==> src/rtl/kw_ram_1rws_arbiter_pkg.sv <==
// Shared types and helpers for the single-port RAM arbiter.
package KW_ram_arb_pkg;
    localparam int ARB_PORTS = 2;

    typedef logic [((ARB_PORTS > 1) ? $clog2(ARB_PORTS) : 1)-1:0] port_idx_t;

    // Round-robin pointer advance: the port after g, wrapping at n.
    function automatic int unsigned rr_next(input int unsigned g, input int unsigned n);
        return (g + 1 >= n) ? 0 : g + 1;
    endfunction
endpackage

==> src/rtl/kw_ram_1rws_arbiter_rr.sv <==
// Round-robin arbiter: one-hot grant among req, search starts at rr_ptr.
module KW_arb_rr
    import KW_ram_arb_pkg::*;
#(
    parameter int N = 2
) (
    input  logic         clock,
    input  logic         reset,
    input  logic [N-1:0] req,
    output logic [N-1:0] grant,
    input  logic         advance
);
    localparam int IW = (N > 1) ? $clog2(N) : 1;

    logic [IW-1:0] rr_ptr;
    logic [IW-1:0] gidx;
    logic [IW-1:0] k;
    int            kk;

    always_comb begin
        grant = '0;
        gidx  = '0;
        k     = '0;
        kk    = 0;
        for (int i = 0; i < N; i++) begin
            kk = int'(rr_ptr) + i;
            if (kk >= N) kk = kk - N;
            k = IW'(kk);
            if (req[k] && grant == '0) begin
                grant[k] = 1'b1;
                gidx     = k;
            end
        end
    end

    always_ff @(posedge clock or posedge reset) begin
        if (reset)
            rr_ptr <= '0;
        else if (advance)
            rr_ptr <= IW'(rr_next(32'(gidx), N));
    end
endmodule

==> src/rtl/kw_ram_1rws_arbiter.sv <==
// Shares one single-port sync RAM among NUM_PORTS requesters; read data
// returns through a one-entry buffer per port.
module kw_ram_1rws_arbiter
    import KW_ram_arb_pkg::*;
#(
    parameter int NUM_PORTS  = 2,
    parameter int DATA_WIDTH = 32,
    parameter int DEPTH      = 256,
    parameter int ADDR_WIDTH = $clog2(DEPTH)
) (
    input  logic                                  clock,
    input  logic                                  reset,
    input  logic [NUM_PORTS-1:0]                  req_valid,
    output logic [NUM_PORTS-1:0]                  req_ready,
    input  logic [NUM_PORTS-1:0]                  req_write,
    input  logic [NUM_PORTS-1:0][ADDR_WIDTH-1:0]  req_addr,
    input  logic [NUM_PORTS-1:0][DATA_WIDTH-1:0]  req_wdata,
    output logic [NUM_PORTS-1:0]                  rsp_valid,
    input  logic [NUM_PORTS-1:0]                  rsp_ready,
    output logic [NUM_PORTS-1:0][DATA_WIDTH-1:0]  rsp_rdata,
    output logic                                  mem_cs_n,
    output logic                                  mem_we_n,
    output logic [ADDR_WIDTH-1:0]                 mem_addr,
    output logic [DATA_WIDTH-1:0]                 mem_wdata,
    input  logic [DATA_WIDTH-1:0]                 mem_rdata
);
    localparam int IW = (NUM_PORTS > 1) ? $clog2(NUM_PORTS) : 1;

    logic [NUM_PORTS-1:0] eligible;
    logic [NUM_PORTS-1:0] grant;
    logic [IW-1:0]        gidx;
    logic                 rd_inflight;
    logic [IW-1:0]        rd_idx;

    // A read needs its buffer free (or freeing now) and no read of its own
    // still at the RAM; reset gating keeps the RAM idle while reset is high.
    always_comb begin
        eligible = '0;
        for (int p = 0; p < NUM_PORTS; p++) begin
            eligible[p] = !reset && req_valid[p] &&
                          (req_write[p] ||
                           (!(rd_inflight && rd_idx == IW'(p)) &&
                            (!rsp_valid[p] || rsp_ready[p])));
        end
    end

    KW_arb_rr #(.N(NUM_PORTS)) u_arb (
        .clock   (clock),
        .reset   (reset),
        .req     (eligible),
        .grant   (grant),
        .advance (|grant)
    );

    always_comb begin
        gidx = '0;
        for (int p = 0; p < NUM_PORTS; p++)
            if (grant[p]) gidx = IW'(p);
    end

    assign req_ready = grant;
    assign mem_cs_n  = !(|grant);
    assign mem_we_n  = !(|(grant & req_write));
    assign mem_addr  = req_addr[gidx];
    assign mem_wdata = req_wdata[gidx];

    always_ff @(posedge clock or posedge reset) begin
        if (reset) begin
            rd_inflight <= 1'b0;
            rd_idx      <= '0;
        end else begin
            rd_inflight <= |(grant & ~req_write);
            rd_idx      <= gidx;
        end
    end

    // A capture wins over a pop at the same edge, so the entry stays valid.
    always_ff @(posedge clock or posedge reset) begin
        if (reset) begin
            rsp_valid <= '0;
            rsp_rdata <= '0;
        end else begin
            for (int p = 0; p < NUM_PORTS; p++) begin
                if (rd_inflight && rd_idx == IW'(p)) begin
                    rsp_valid[p] <= 1'b1;
                    rsp_rdata[p] <= mem_rdata;
                end else if (rsp_ready[p]) begin
                    rsp_valid[p] <= 1'b0;
                end
            end
        end
    end
endmodule

==> config.mk <==
export PLATFORM = ihp-sg13g2
export DESIGN_NAME = kw_ram_1rws_arbiter
export DESIGN_NICKNAME = d
export VERILOG_FILES = /design/src/rtl/kw_ram_1rws_arbiter_pkg.sv /design/src/rtl/kw_ram_1rws_arbiter_rr.sv /design/src/rtl/kw_ram_1rws_arbiter.sv
export SDC_FILE = /design/constraint.sdc
export NUM_CORES = 1
export LEC_CHECK = 0
export BUFFER_PORTS_ARGS = -buffer_cell sg13g2_buf_2
export CAP_MARGIN = 5
export CORE_ASPECT_RATIO = 2
export CORE_UTILIZATION = 25
export CTS_BUF_LIST = sg13g2_buf_4 sg13g2_buf_8
export CTS_CLUSTER_SIZE = 5
export DETAILED_ROUTE_END_ITERATION = 6
export GPL_ROUTABILITY_DRIVEN = 0
export SKIP_LAST_GASP = 1
export SYNTH_ARGS = -nofsm -noshare
export SYNTH_HDL_FRONTEND = slang
export SYNTH_SLANG_ARGS = --single-unit
export TNS_END_PERCENT = 50
==> constraint.sdc <==
create_clock -name clock -period 3.8 [get_ports clock]
set_clock_uncertainty 0.15 [all_clocks]
set_input_delay 0.76 -clock clock [delete_from_list [all_inputs] [get_ports clock]]
set_output_delay 0.76 -clock clock [all_outputs]
set_load 0.01 [all_outputs]
; ---- Yosys cells after proc, flatten, opt, wreduce, memory -nomap -nowiden
; Cells that the tools add are included.
[totals]
regBits = 69
in_bits = 120
[classes]
addsub = 4
magnitude_cmp = 8
muxes = 24
bitwise_logic = 5
reduce_logical = 28
[ops]
columns = op, n
row1 = $mux W32, 2
row2 = $mux W1, 16
row3 = $mux W8, 2
row4 = $logic_and A1 B1 Y1, 11
row5 = $logic_not A1 Y1, 7
row6 = $lt A1 B2 Y1 const B, 3
row7 = $reduce_or A2 Y1, 3
row8 = $add A1 B1 Y2 const B, 2
row9 = $and A2 B2 Y2, 2
row10 = $ge A2 B2 Y1 const B, 2
row11 = $logic_or A1 B1 Y1, 4
row12 = $mux W2, 2
row13 = $reduce_bool A2 Y1, 2
row14 = $demux W1 S1, 2
row15 = $ge A1 B1 Y1 const B, 2
row16 = $ge A1 B2 Y1 const B, 1
row17 = $logic_not A2 Y1, 1
row18 = $not A2 Y2, 1
row19 = $or A2 B2 Y2, 1
row20 = $sub A1 B1 Y1 const B, 2
row21 = $not A1 Y1, 1

; ---- Logic depth before layout (Yosys ltp)
; Gate-level depths: netlist of the first run.
[logic_depth]
ltp_word = 15
mapped_depth = 7
ltp_nobuf = 4

; ---- Modules after synthesis
; From an unflattened synthesis of the first run, not the netlist that was laid out.
[hier_totals]
cells_unflattened = 211
hier_area_um2 = 5782.5
[by_module_without_submodules]
columns = mod, n_inst, cells_per_inst, area_per_inst_um2, seq_area_each_um2
row1 = kw_ram_1rws_arbiter, 1, 202, 5670.0, 3331.2
row2 = KW_arb_rr, 1, 9, 112.5, 49.0

; ---- Least setup slack after synthesis of the first run
; No wires, ideal clock.
[synth_path]
path_type = input -> output
startpoint = input reset
endpoint = output mem_addr[7]
arrival_time_ns = 2.514
t_required_ns = 2.890
slack_ns = 0.376
stages = 6
path_buffers = 2
cell_sequence = inv_1 -> nand2_1 -> a221oi_1 -> buf_2 -> buf_8 -> mux2_1
[synth_via]
elab_chain_len = 12
word_cells_on_any_way = 17
classes_between = mux (9) / bitwise (1) / reduce/logical (7)
[synth_lines]
columns = element, line
row1 = start: declaration, kw_ram_1rws_arbiter.sv:12  ; input logic reset,
row2 = $logic_not A1 Y1 (no line) (*), n/a
row3 = $logic_and A1 B1 Y1 (2 in series), kw_ram_1rws_arbiter.sv:40  ; eligible[p] = !reset && req_valid[p] &&
row4 = $mux W1 (implied by the code) (2 in series), kw_ram_1rws_arbiter_rr.sv:29  ; if (req[k] && grant == '0) begin
row5 = $mux W2, kw_ram_1rws_arbiter_rr.sv:29
row6 = $logic_not A2 Y1, kw_ram_1rws_arbiter_rr.sv:29
row7 = $logic_and A1 B1 Y1, kw_ram_1rws_arbiter_rr.sv:29
row8 = $mux W2 (*), kw_ram_1rws_arbiter_rr.sv:29
row9 = $mux W1 (*), kw_ram_1rws_arbiter.sv:58  ; if (grant[p]) gidx = IW'(p);
row10 = $mux W8 (implied by the code) (*) (2 in series), kw_ram_1rws_arbiter.sv:64  ; assign mem_addr = req_addr[gidx];
row11 = end: declaration, kw_ram_1rws_arbiter.sv:23  ; output logic [ADDR_WIDTH-1:0] mem_addr,
; Mark *: on every way between the ends. The rest lies on a longest branch, timed or not. The select of a mux whose other input is x is not followed.

; ---- Final worst setup path of the first run
[layout_path]
startpoint = input rsp_ready[0]
endpoint = output mem_wdata[5]
[layout_via]
elab_chain_len = 13
word_cells_on_any_way = 16
classes_between = mux (9) / bitwise (1) / reduce/logical (6)
[layout_lines]
columns = element, line
row1 = start: declaration, kw_ram_1rws_arbiter.sv:19  ; input logic [NUM_PORTS-1:0] rsp_ready,
row2 = $logic_or A1 B1 Y1 (*), kw_ram_1rws_arbiter.sv:43  ; (!rsp_valid[p] || rsp_ready[p])));
row3 = $logic_and A1 B1 Y1 (*), kw_ram_1rws_arbiter.sv:42  ; (!(rd_inflight && rd_idx == IW'(p)) &&
row4 = $logic_or A1 B1 Y1 (*), kw_ram_1rws_arbiter.sv:41  ; (req_write[p] ||
row5 = $logic_and A1 B1 Y1 (*), kw_ram_1rws_arbiter.sv:40
row6 = $mux W1 (implied by the code) (2 in series), kw_ram_1rws_arbiter_rr.sv:29
row7 = $mux W2, kw_ram_1rws_arbiter_rr.sv:29
row8 = $logic_not A2 Y1, kw_ram_1rws_arbiter_rr.sv:29
row9 = $logic_and A1 B1 Y1, kw_ram_1rws_arbiter_rr.sv:29
row10 = $mux W2 (*), kw_ram_1rws_arbiter_rr.sv:29
row11 = $mux W1 (*), kw_ram_1rws_arbiter.sv:58
row12 = $mux W32 (implied by the code) (*) (2 in series), kw_ram_1rws_arbiter.sv:65  ; assign mem_wdata = req_wdata[gidx];
row13 = end: declaration, kw_ram_1rws_arbiter.sv:24  ; output logic [DATA_WIDTH-1:0] mem_wdata,
; Marks and branches as above.

==> results.toml, run 1 <==
[run_status]
run_status = "finished, violations left"
failed_checks = "fanout limit"

[drt]
via_per_inst = 5.375
drt_first_iter_violations = 121
number_of_nets_with_antenna_violations_after_detailed_routing = 0
route.vias.total = 2639
post_drt_wl_per_cell_um = 34.73
drt_pass1_iterations = 4
routed_wl_um = 17050
route.detailed.drc = 0

[synth]
synthesis_warning_total = 1
post_synth.cell_area_avg_um2 = 25.88
postSynth.topFlopCell = "sg13g2_dfrbpq_1"
number_of_synthesized_register_bits = 69
number_of_instances_in_the_synthesized_netlist = 222
synth_commonest_cells = "sg13g2_mux2_1, sg13g2_dfrbpq_1, sg13g2_buf_1, sg13g2_inv_1, sg13g2_nand2_1"
net_count_synth = 342
yosys.area.top_type_share_pct = 58.84
synth.top_cells.by_area = "sg13g2_dfrbpq_1, sg13g2_mux2_1, sg13g2_buf_8"
post_synth_design_cell_area_um2 = 5744
synthMostInstantiatedCell = "sg13g2_mux2_1"
synth_cell_types = 19
synth.yosys.seq_area_share_pct = 58.84
largest_area_contributor_in_the_netlist = "sg13g2_dfrbpq_1"

[sta]
whs_ns = 0.1602
finalHoldViolations = 0
worst_pin_slew_ns = 0.3305
fmax_ghz = 0.3249
grt_setup_unrepaired = "false"
setup_viol = 0
slew_viol_final = 0
final.min_clock_period_ns = 3.078
timing.final.ws_setup_ns = 0.7224
timing.max_slew.rel_slack_pct = 86.82
drv_fanout = 1
fin_setup_tns_ns = 0
fin_crit_sh_pct = 80.99

[finish]
finish.net_count = 602
fill_cells = 1398
layout.area.seq_um2 = 3380
final_core_utilization_pct = 36.82
final_layout_size_suffix_gt1_share_pct = 50.71
multiInputGateArea_um2 = 2168
insertedDiodeCount = 0
syn_to_final_growth_pct = 44.57

[placement]
place_hpwl_um = 14430
port_buffers = 229
post-place-ws_ns = 0.7459

[die]
core-area_um2 = 22560
floorplan.tapcells = 0
dieWidth_um = 142.2
initial_core_util_pct = 25.47
fp-row-count = 56
floorplan.die_area_um2 = 35460
io_pins = 230
die_y_um = 249.4

[worst_hold_path]
worstHoldPathType = "reg2reg"
hold_path_depth = 2
hp-start = "u_arb.rr_ptr"
min_delay_worst_endpoint = "u_arb.rr_ptr"

[global_routing]
via_count_of_the_first_global_routing_pass = 3011
grt_remaining_overflow = 0
largest_net_degree_at_the_start_of_global_routing = 17
antenna_found_initial = 0
groute.usage.overall_pct = 6.572
grt_first_pass_wirelength_um = 24330

[clock_tree]
worst_setup_hold_path_clk_slew_ns = 0.03
cts_max_path_buffers = 2
post_cts_resized = 0
cts_root_buffer = "sg13g2_buf_8"
worstSkewPairLatency_ns = 0.23
ctsHtreeMaxLevel = 4
tritoncts = "built"
cts_hold_buf = 0
postCtsSetupRepairBufs = 0
tritoncts.num_buffers = 17
tritoncts_num_sinks = 69

[flow_run]
drv.max_cap_violation_count = 0

[power]
total_leakage_power_uw = 0.9531
total_power_uw = 2515
max-vdd-ir-drop_mv = 3.738
power.density_cell_area_nw_per_um2 = 302.8

[setup_path]
worstRegToRegCells = 4
cp_max_fo = 8
crit_path_max_incr_delay_ns = 0.34
critPathSlowestCell = "sg13g2_a221oi_1"
critical_path_class = "in2out"
worst_ep_arrival_time_ns = 2.17
critical_path.reg2reg.startpoint = "rd_inflight"
timing.critical_path.required_ns = 2.89
critPathCaptureType = "output port"
startpoint_type = "input pin"
r2r_setup_slack_ns = 2.28
r2r_end = "rd_idx"
critical_path_cell_list = "buf_2 > nor2b_1 > o21ai_1 > a221oi_1 > buf_2 > buf_1 > mux2_1 > buf_2"
critPathMostFrequentCell = "sg13g2_buf_2"
-- power by group --
part	switching, uW	total, uW	internal [uW]
sequential	81.3	1390	1310
clock	216	551	334
combinational	241	570	328
total	539	2510	1970
-- final cells by class --
class | count | area share (%)
clock buffers | 17 | 4.828
repair buffers | 254 | 27.24
multi-input cells | 134 | 26.11
flip-flops and latches | 69 | 40.70
inverters | 6 | 0.3933
clock inverters | 11 | 0.7210
-- placed cells by master, fill, tap and decap left out --
cell and count:
sg13g2_nor2_1 5, sg13g2_mux2_1 104, sg13g2_dfrbpq_1 69, sg13g2_nand3_1 1
sg13g2_nor2b_1 1, sg13g2_nand4_1 1, sg13g2_inv_1 17, sg13g2_a21oi_1 2
sg13g2_a21o_1 4, sg13g2_nand2b_1 3, sg13g2_buf_2 231, sg13g2_o21ai_1 3
sg13g2_nor2b_2 1, sg13g2_nor4_1 1, sg13g2_a22oi_1 1, sg13g2_buf_1 23
sg13g2_a221oi_1 1, sg13g2_nand2_1 6, sg13g2_buf_8 17
-- through the flow --
step / instances / instance area [um2]
6_report: 491 / 8305
3_3_place_gp: 463 / 7844
4_1_cts: 491 / 8305
3_5_place_dp: 463 / 7844
2_1_floorplan: 222 / 5744
5_1_grt: 491 / 8305
-- registers in the layout (all words and copies together) (netlist names) --
signal and cells:
rsp_rdata 64, u_arb.rr_ptr 1, rd_idx 1, rsp_valid 2
rd_inflight 1
-- cell families after synthesis --
kind of cell | count (synthesis) | synth area share, %
multiplexers | 104 | 32.85
flip-flops | 69 | 58.84
AND/OR/NAND/NOR | 19 | 2.780
AO/OA/AOI/OAI | 11 | 2.116
buffers and inverters | 19 | 3.411
-- metal layers --
layer | GRT usage, % | routed length, um | up-vias
Metal4 | 0 | 143 | 0
Metal1 | - | - | 1376
Metal2 | 15.21 | 8265 | 1234
Metal3 | 11.38 | 8641 | 29
Metal5 | 0 | 0 | -
-- how the worst max path moves through the flow --
stage / start / to / slack [ns] / depth (start not counted)
2_1_floorplan: reset / mem_addr[7] / 0.38 / 6
3_3_place_gp: rsp_ready[0] / mem_wdata[22] / 0.82 / 8
3_5_place_dp: rsp_ready[0] / mem_wdata[17] / 0.75 / 8
4_1_cts: rsp_ready[0] / mem_wdata[17] / 0.73 / 8
5_1_grt: rsp_ready[0] / mem_wdata[22] / 0.61 / 8
6_report: rsp_ready[0] / mem_wdata[5] / 0.72 / 8
-- critical path, delay by kind of cell --
family          cells  cell delay [ns]
mux                 1             0.21
compound gates      2             0.51
simple gates        1             0.12
buf+inv             4             0.57
Note: power is estimated with default switching activity, not from simulation.
==> run 2, diff against run 1 <==
- clock period: 3.8 -> 2.86 ns (I/O delays scaled with it)
==> results.toml, run 2 (same netlist as run 1, synthesis figures left out) <==
[clock_tree]
tritoncts_num_sinks = 69
tritoncts = "built"
worstSkewPairLatency_ns = 0.24
worst_setup_hold_path_clk_slew_ns = 0.03
cts_root_buffer = "sg13g2_buf_8"
cts_hold_buf = 0
post_cts_resized = 0
cts_max_path_buffers = 3
tritoncts.num_buffers = 25
ctsHtreeMaxLevel = 4
postCtsSetupRepairBufs = 0

[finish]
layout.area.seq_um2 = 3380
most-common-layout-cells = "sg13g2_buf_2, sg13g2_mux2_1, sg13g2_dfrbpq_1"
insertedDiodeCount = 0
max_reg_flops = 64
max_flop_register = "rsp_rdata"
final_layout_size_suffix_gt1_share_pct = 52.13
final-instance-count-excl-fill = 493
layout_top_registers = "rsp_rdata x64, rsp_valid x2"
syn_to_final_growth_pct = 47.28
finish.net_count = 610
fill_cells = 1401
layout_commonest_cell = "sg13g2_buf_2"
multiInputGateArea_um2 = 2168

[setup_path]
crit_end = "mem_wdata[30]"
critical_path_class = "in2out"
critPathSlowestCell = "sg13g2_buf_1"
startpoint_type = "input pin"
r2r_setup_slack_ns = 0.81
critPathMostFrequentCell = "sg13g2_buf_2"
timing.critical_path.required_ns = 2.14
critPathCaptureType = "output port"
crit_path_max_incr_delay_ns = 0.24
critical_path.reg2reg.startpoint = "rd_idx"
r2r_end = "rsp_rdata[55]"
cp.depth = 8
worstSetupStartpoint = "rsp_ready[0]"
worstRegToRegCells = 7
critical_path_buf_inv_count = 4
cp_top_family = "buffers and inverters"
worst_ep_arrival_time_ns = 1.89
critical_path_cell_list = "buf_2 > nor2b_1 > o21ai_1 > a221oi_1 > buf_2 > buf_1 > mux2_1 > buf_2"
cp_max_fo = 8

[die]
dieWidth_um = 142.2
die_y_um = 249.4
floorplan.die_area_um2 = 35460
floorplan.tapcells = 0
core-area_um2 = 22560
io_pins = 230
fp-row-count = 56
initial_core_util_pct = 25.47

[drt]
number_of_nets_with_antenna_violations_after_detailed_routing = 0
route.vias.total = 2632
routed_wl_um = 17320
routed-wl-metal4_um = 79
route.detailed.drc = 0
routedLengthmetal2_um = 8680
via_per_inst = 5.339
dr_wl_metal3_um = 8558
drt_pass1_iterations = 4
drt_first_iter_violations = 102
post_drt_wl_per_cell_um = 35.13

[global_routing]
antenna_found_initial = 0
groute.usage.overall_pct = 6.521
via_count_of_the_first_global_routing_pass = 3027
largest_net_degree_at_the_start_of_global_routing = 9
grt_remaining_overflow = 0
grt_first_pass_wirelength_um = 24610

[placement]
place_hpwl_um = 14430
place_inst = 463
port_buffers = 229

[sta]
slew_viol_final = 0
drv_fanout = 0
fmax_ghz = 0.3823
fin_crit_sh_pct = 91.45
setup_viol = 0
final.min_clock_period_ns = 2.616
finalHoldViolations = 0
worst_pin_slew_ns = 0.3473
grt_setup_unrepaired = "false"
timing.max_slew.rel_slack_pct = 86.15
fin_setup_tns_ns = 0

[power]
power.density_cell_area_nw_per_um2 = 423.0
total_leakage_power_uw = 0.9468
max-vdd-ir-drop_mv = 3.420

[flow_run]
drv.max_cap_violation_count = 0

[worst_hold_path]
worstHoldPathType = "reg2reg"

[run_status]
run_status = "complete, no violations"
==> run 2: changes by cell type in the layout (fill, tap and decap cells not counted) <==
cell          change
sg13g2_buf_2      -1
sg13g2_inv_1      -7
sg13g2_inv_2      +1
sg13g2_buf_1      +1
sg13g2_buf_8      +8
==> run 2: how the worst min path moves through the flow <==
stage,from,to,slack [ns],cells after the start
6_report,u_arb.rr_ptr,u_arb.rr_ptr,0.15,2
5_1_grt,u_arb.rr_ptr,u_arb.rr_ptr,0.16,2
4_1_cts,u_arb.rr_ptr,u_arb.rr_ptr,0.15,2
3_5_place_dp,u_arb.rr_ptr,u_arb.rr_ptr,0.14,2
3_3_place_gp,u_arb.rr_ptr,u_arb.rr_ptr,0.14,2
2_1_floorplan,u_arb.rr_ptr,u_arb.rr_ptr,0.12,2
==> run 2: routing by layer <==
metal,vias up,share of wire (%),track usage [%]
Metal5,-,0,0
Metal4,0,0.46,0
Metal3,20,49,10.95
Metal2,1223,50,15.52
Metal1,1389,-,-
==> run 2: where the power goes <==
group / switching (uW) / internal [uW]
logic: 320 / 436
registers: 113 / 1750
clock network: 317 / 646
==> run 2: stage by stage <==
step	util (%)	power [uW]	setup slack (ns)	cell area [um2]	hold WS (ns)
6_report	37.51	3579	0.2445	8461	0.1458
5_1_grt	37.51	3734	0.09796	8461	0.1631
4_1_cts	37.51	3616	0.2402	8461	0.1500
3_5_place_dp	34.77	2634	0.2473	7844	0.1419
3_3_place_gp	34.77	2617	0.3102	7844	0.1387
2_1_floorplan	-	2196	0.3711	5746	0.1233
==> run 2: area by class of cell <==
| class | count | share of cell area (%) |
|---|---|---|
| inverter | 6 | 0.4075 |
| sequential | 69 | 39.95 |
| multi-input combinational | 134 | 25.63 |
| clock inverter | 5 | 0.3217 |
| clock buffer | 25 | 6.970 |
| timing repair buffer | 254 | 26.72 |
==> run 2: worst reg2reg max path, delay by kind of cell, from the launching register on <==
kind | cells | stage delay (ns)
muxes | 1 | 0.22
and+or+nand+nor | 1 | 0.17
DFF | 1 | 0.18
buffers and inverters | 5 | 1.20
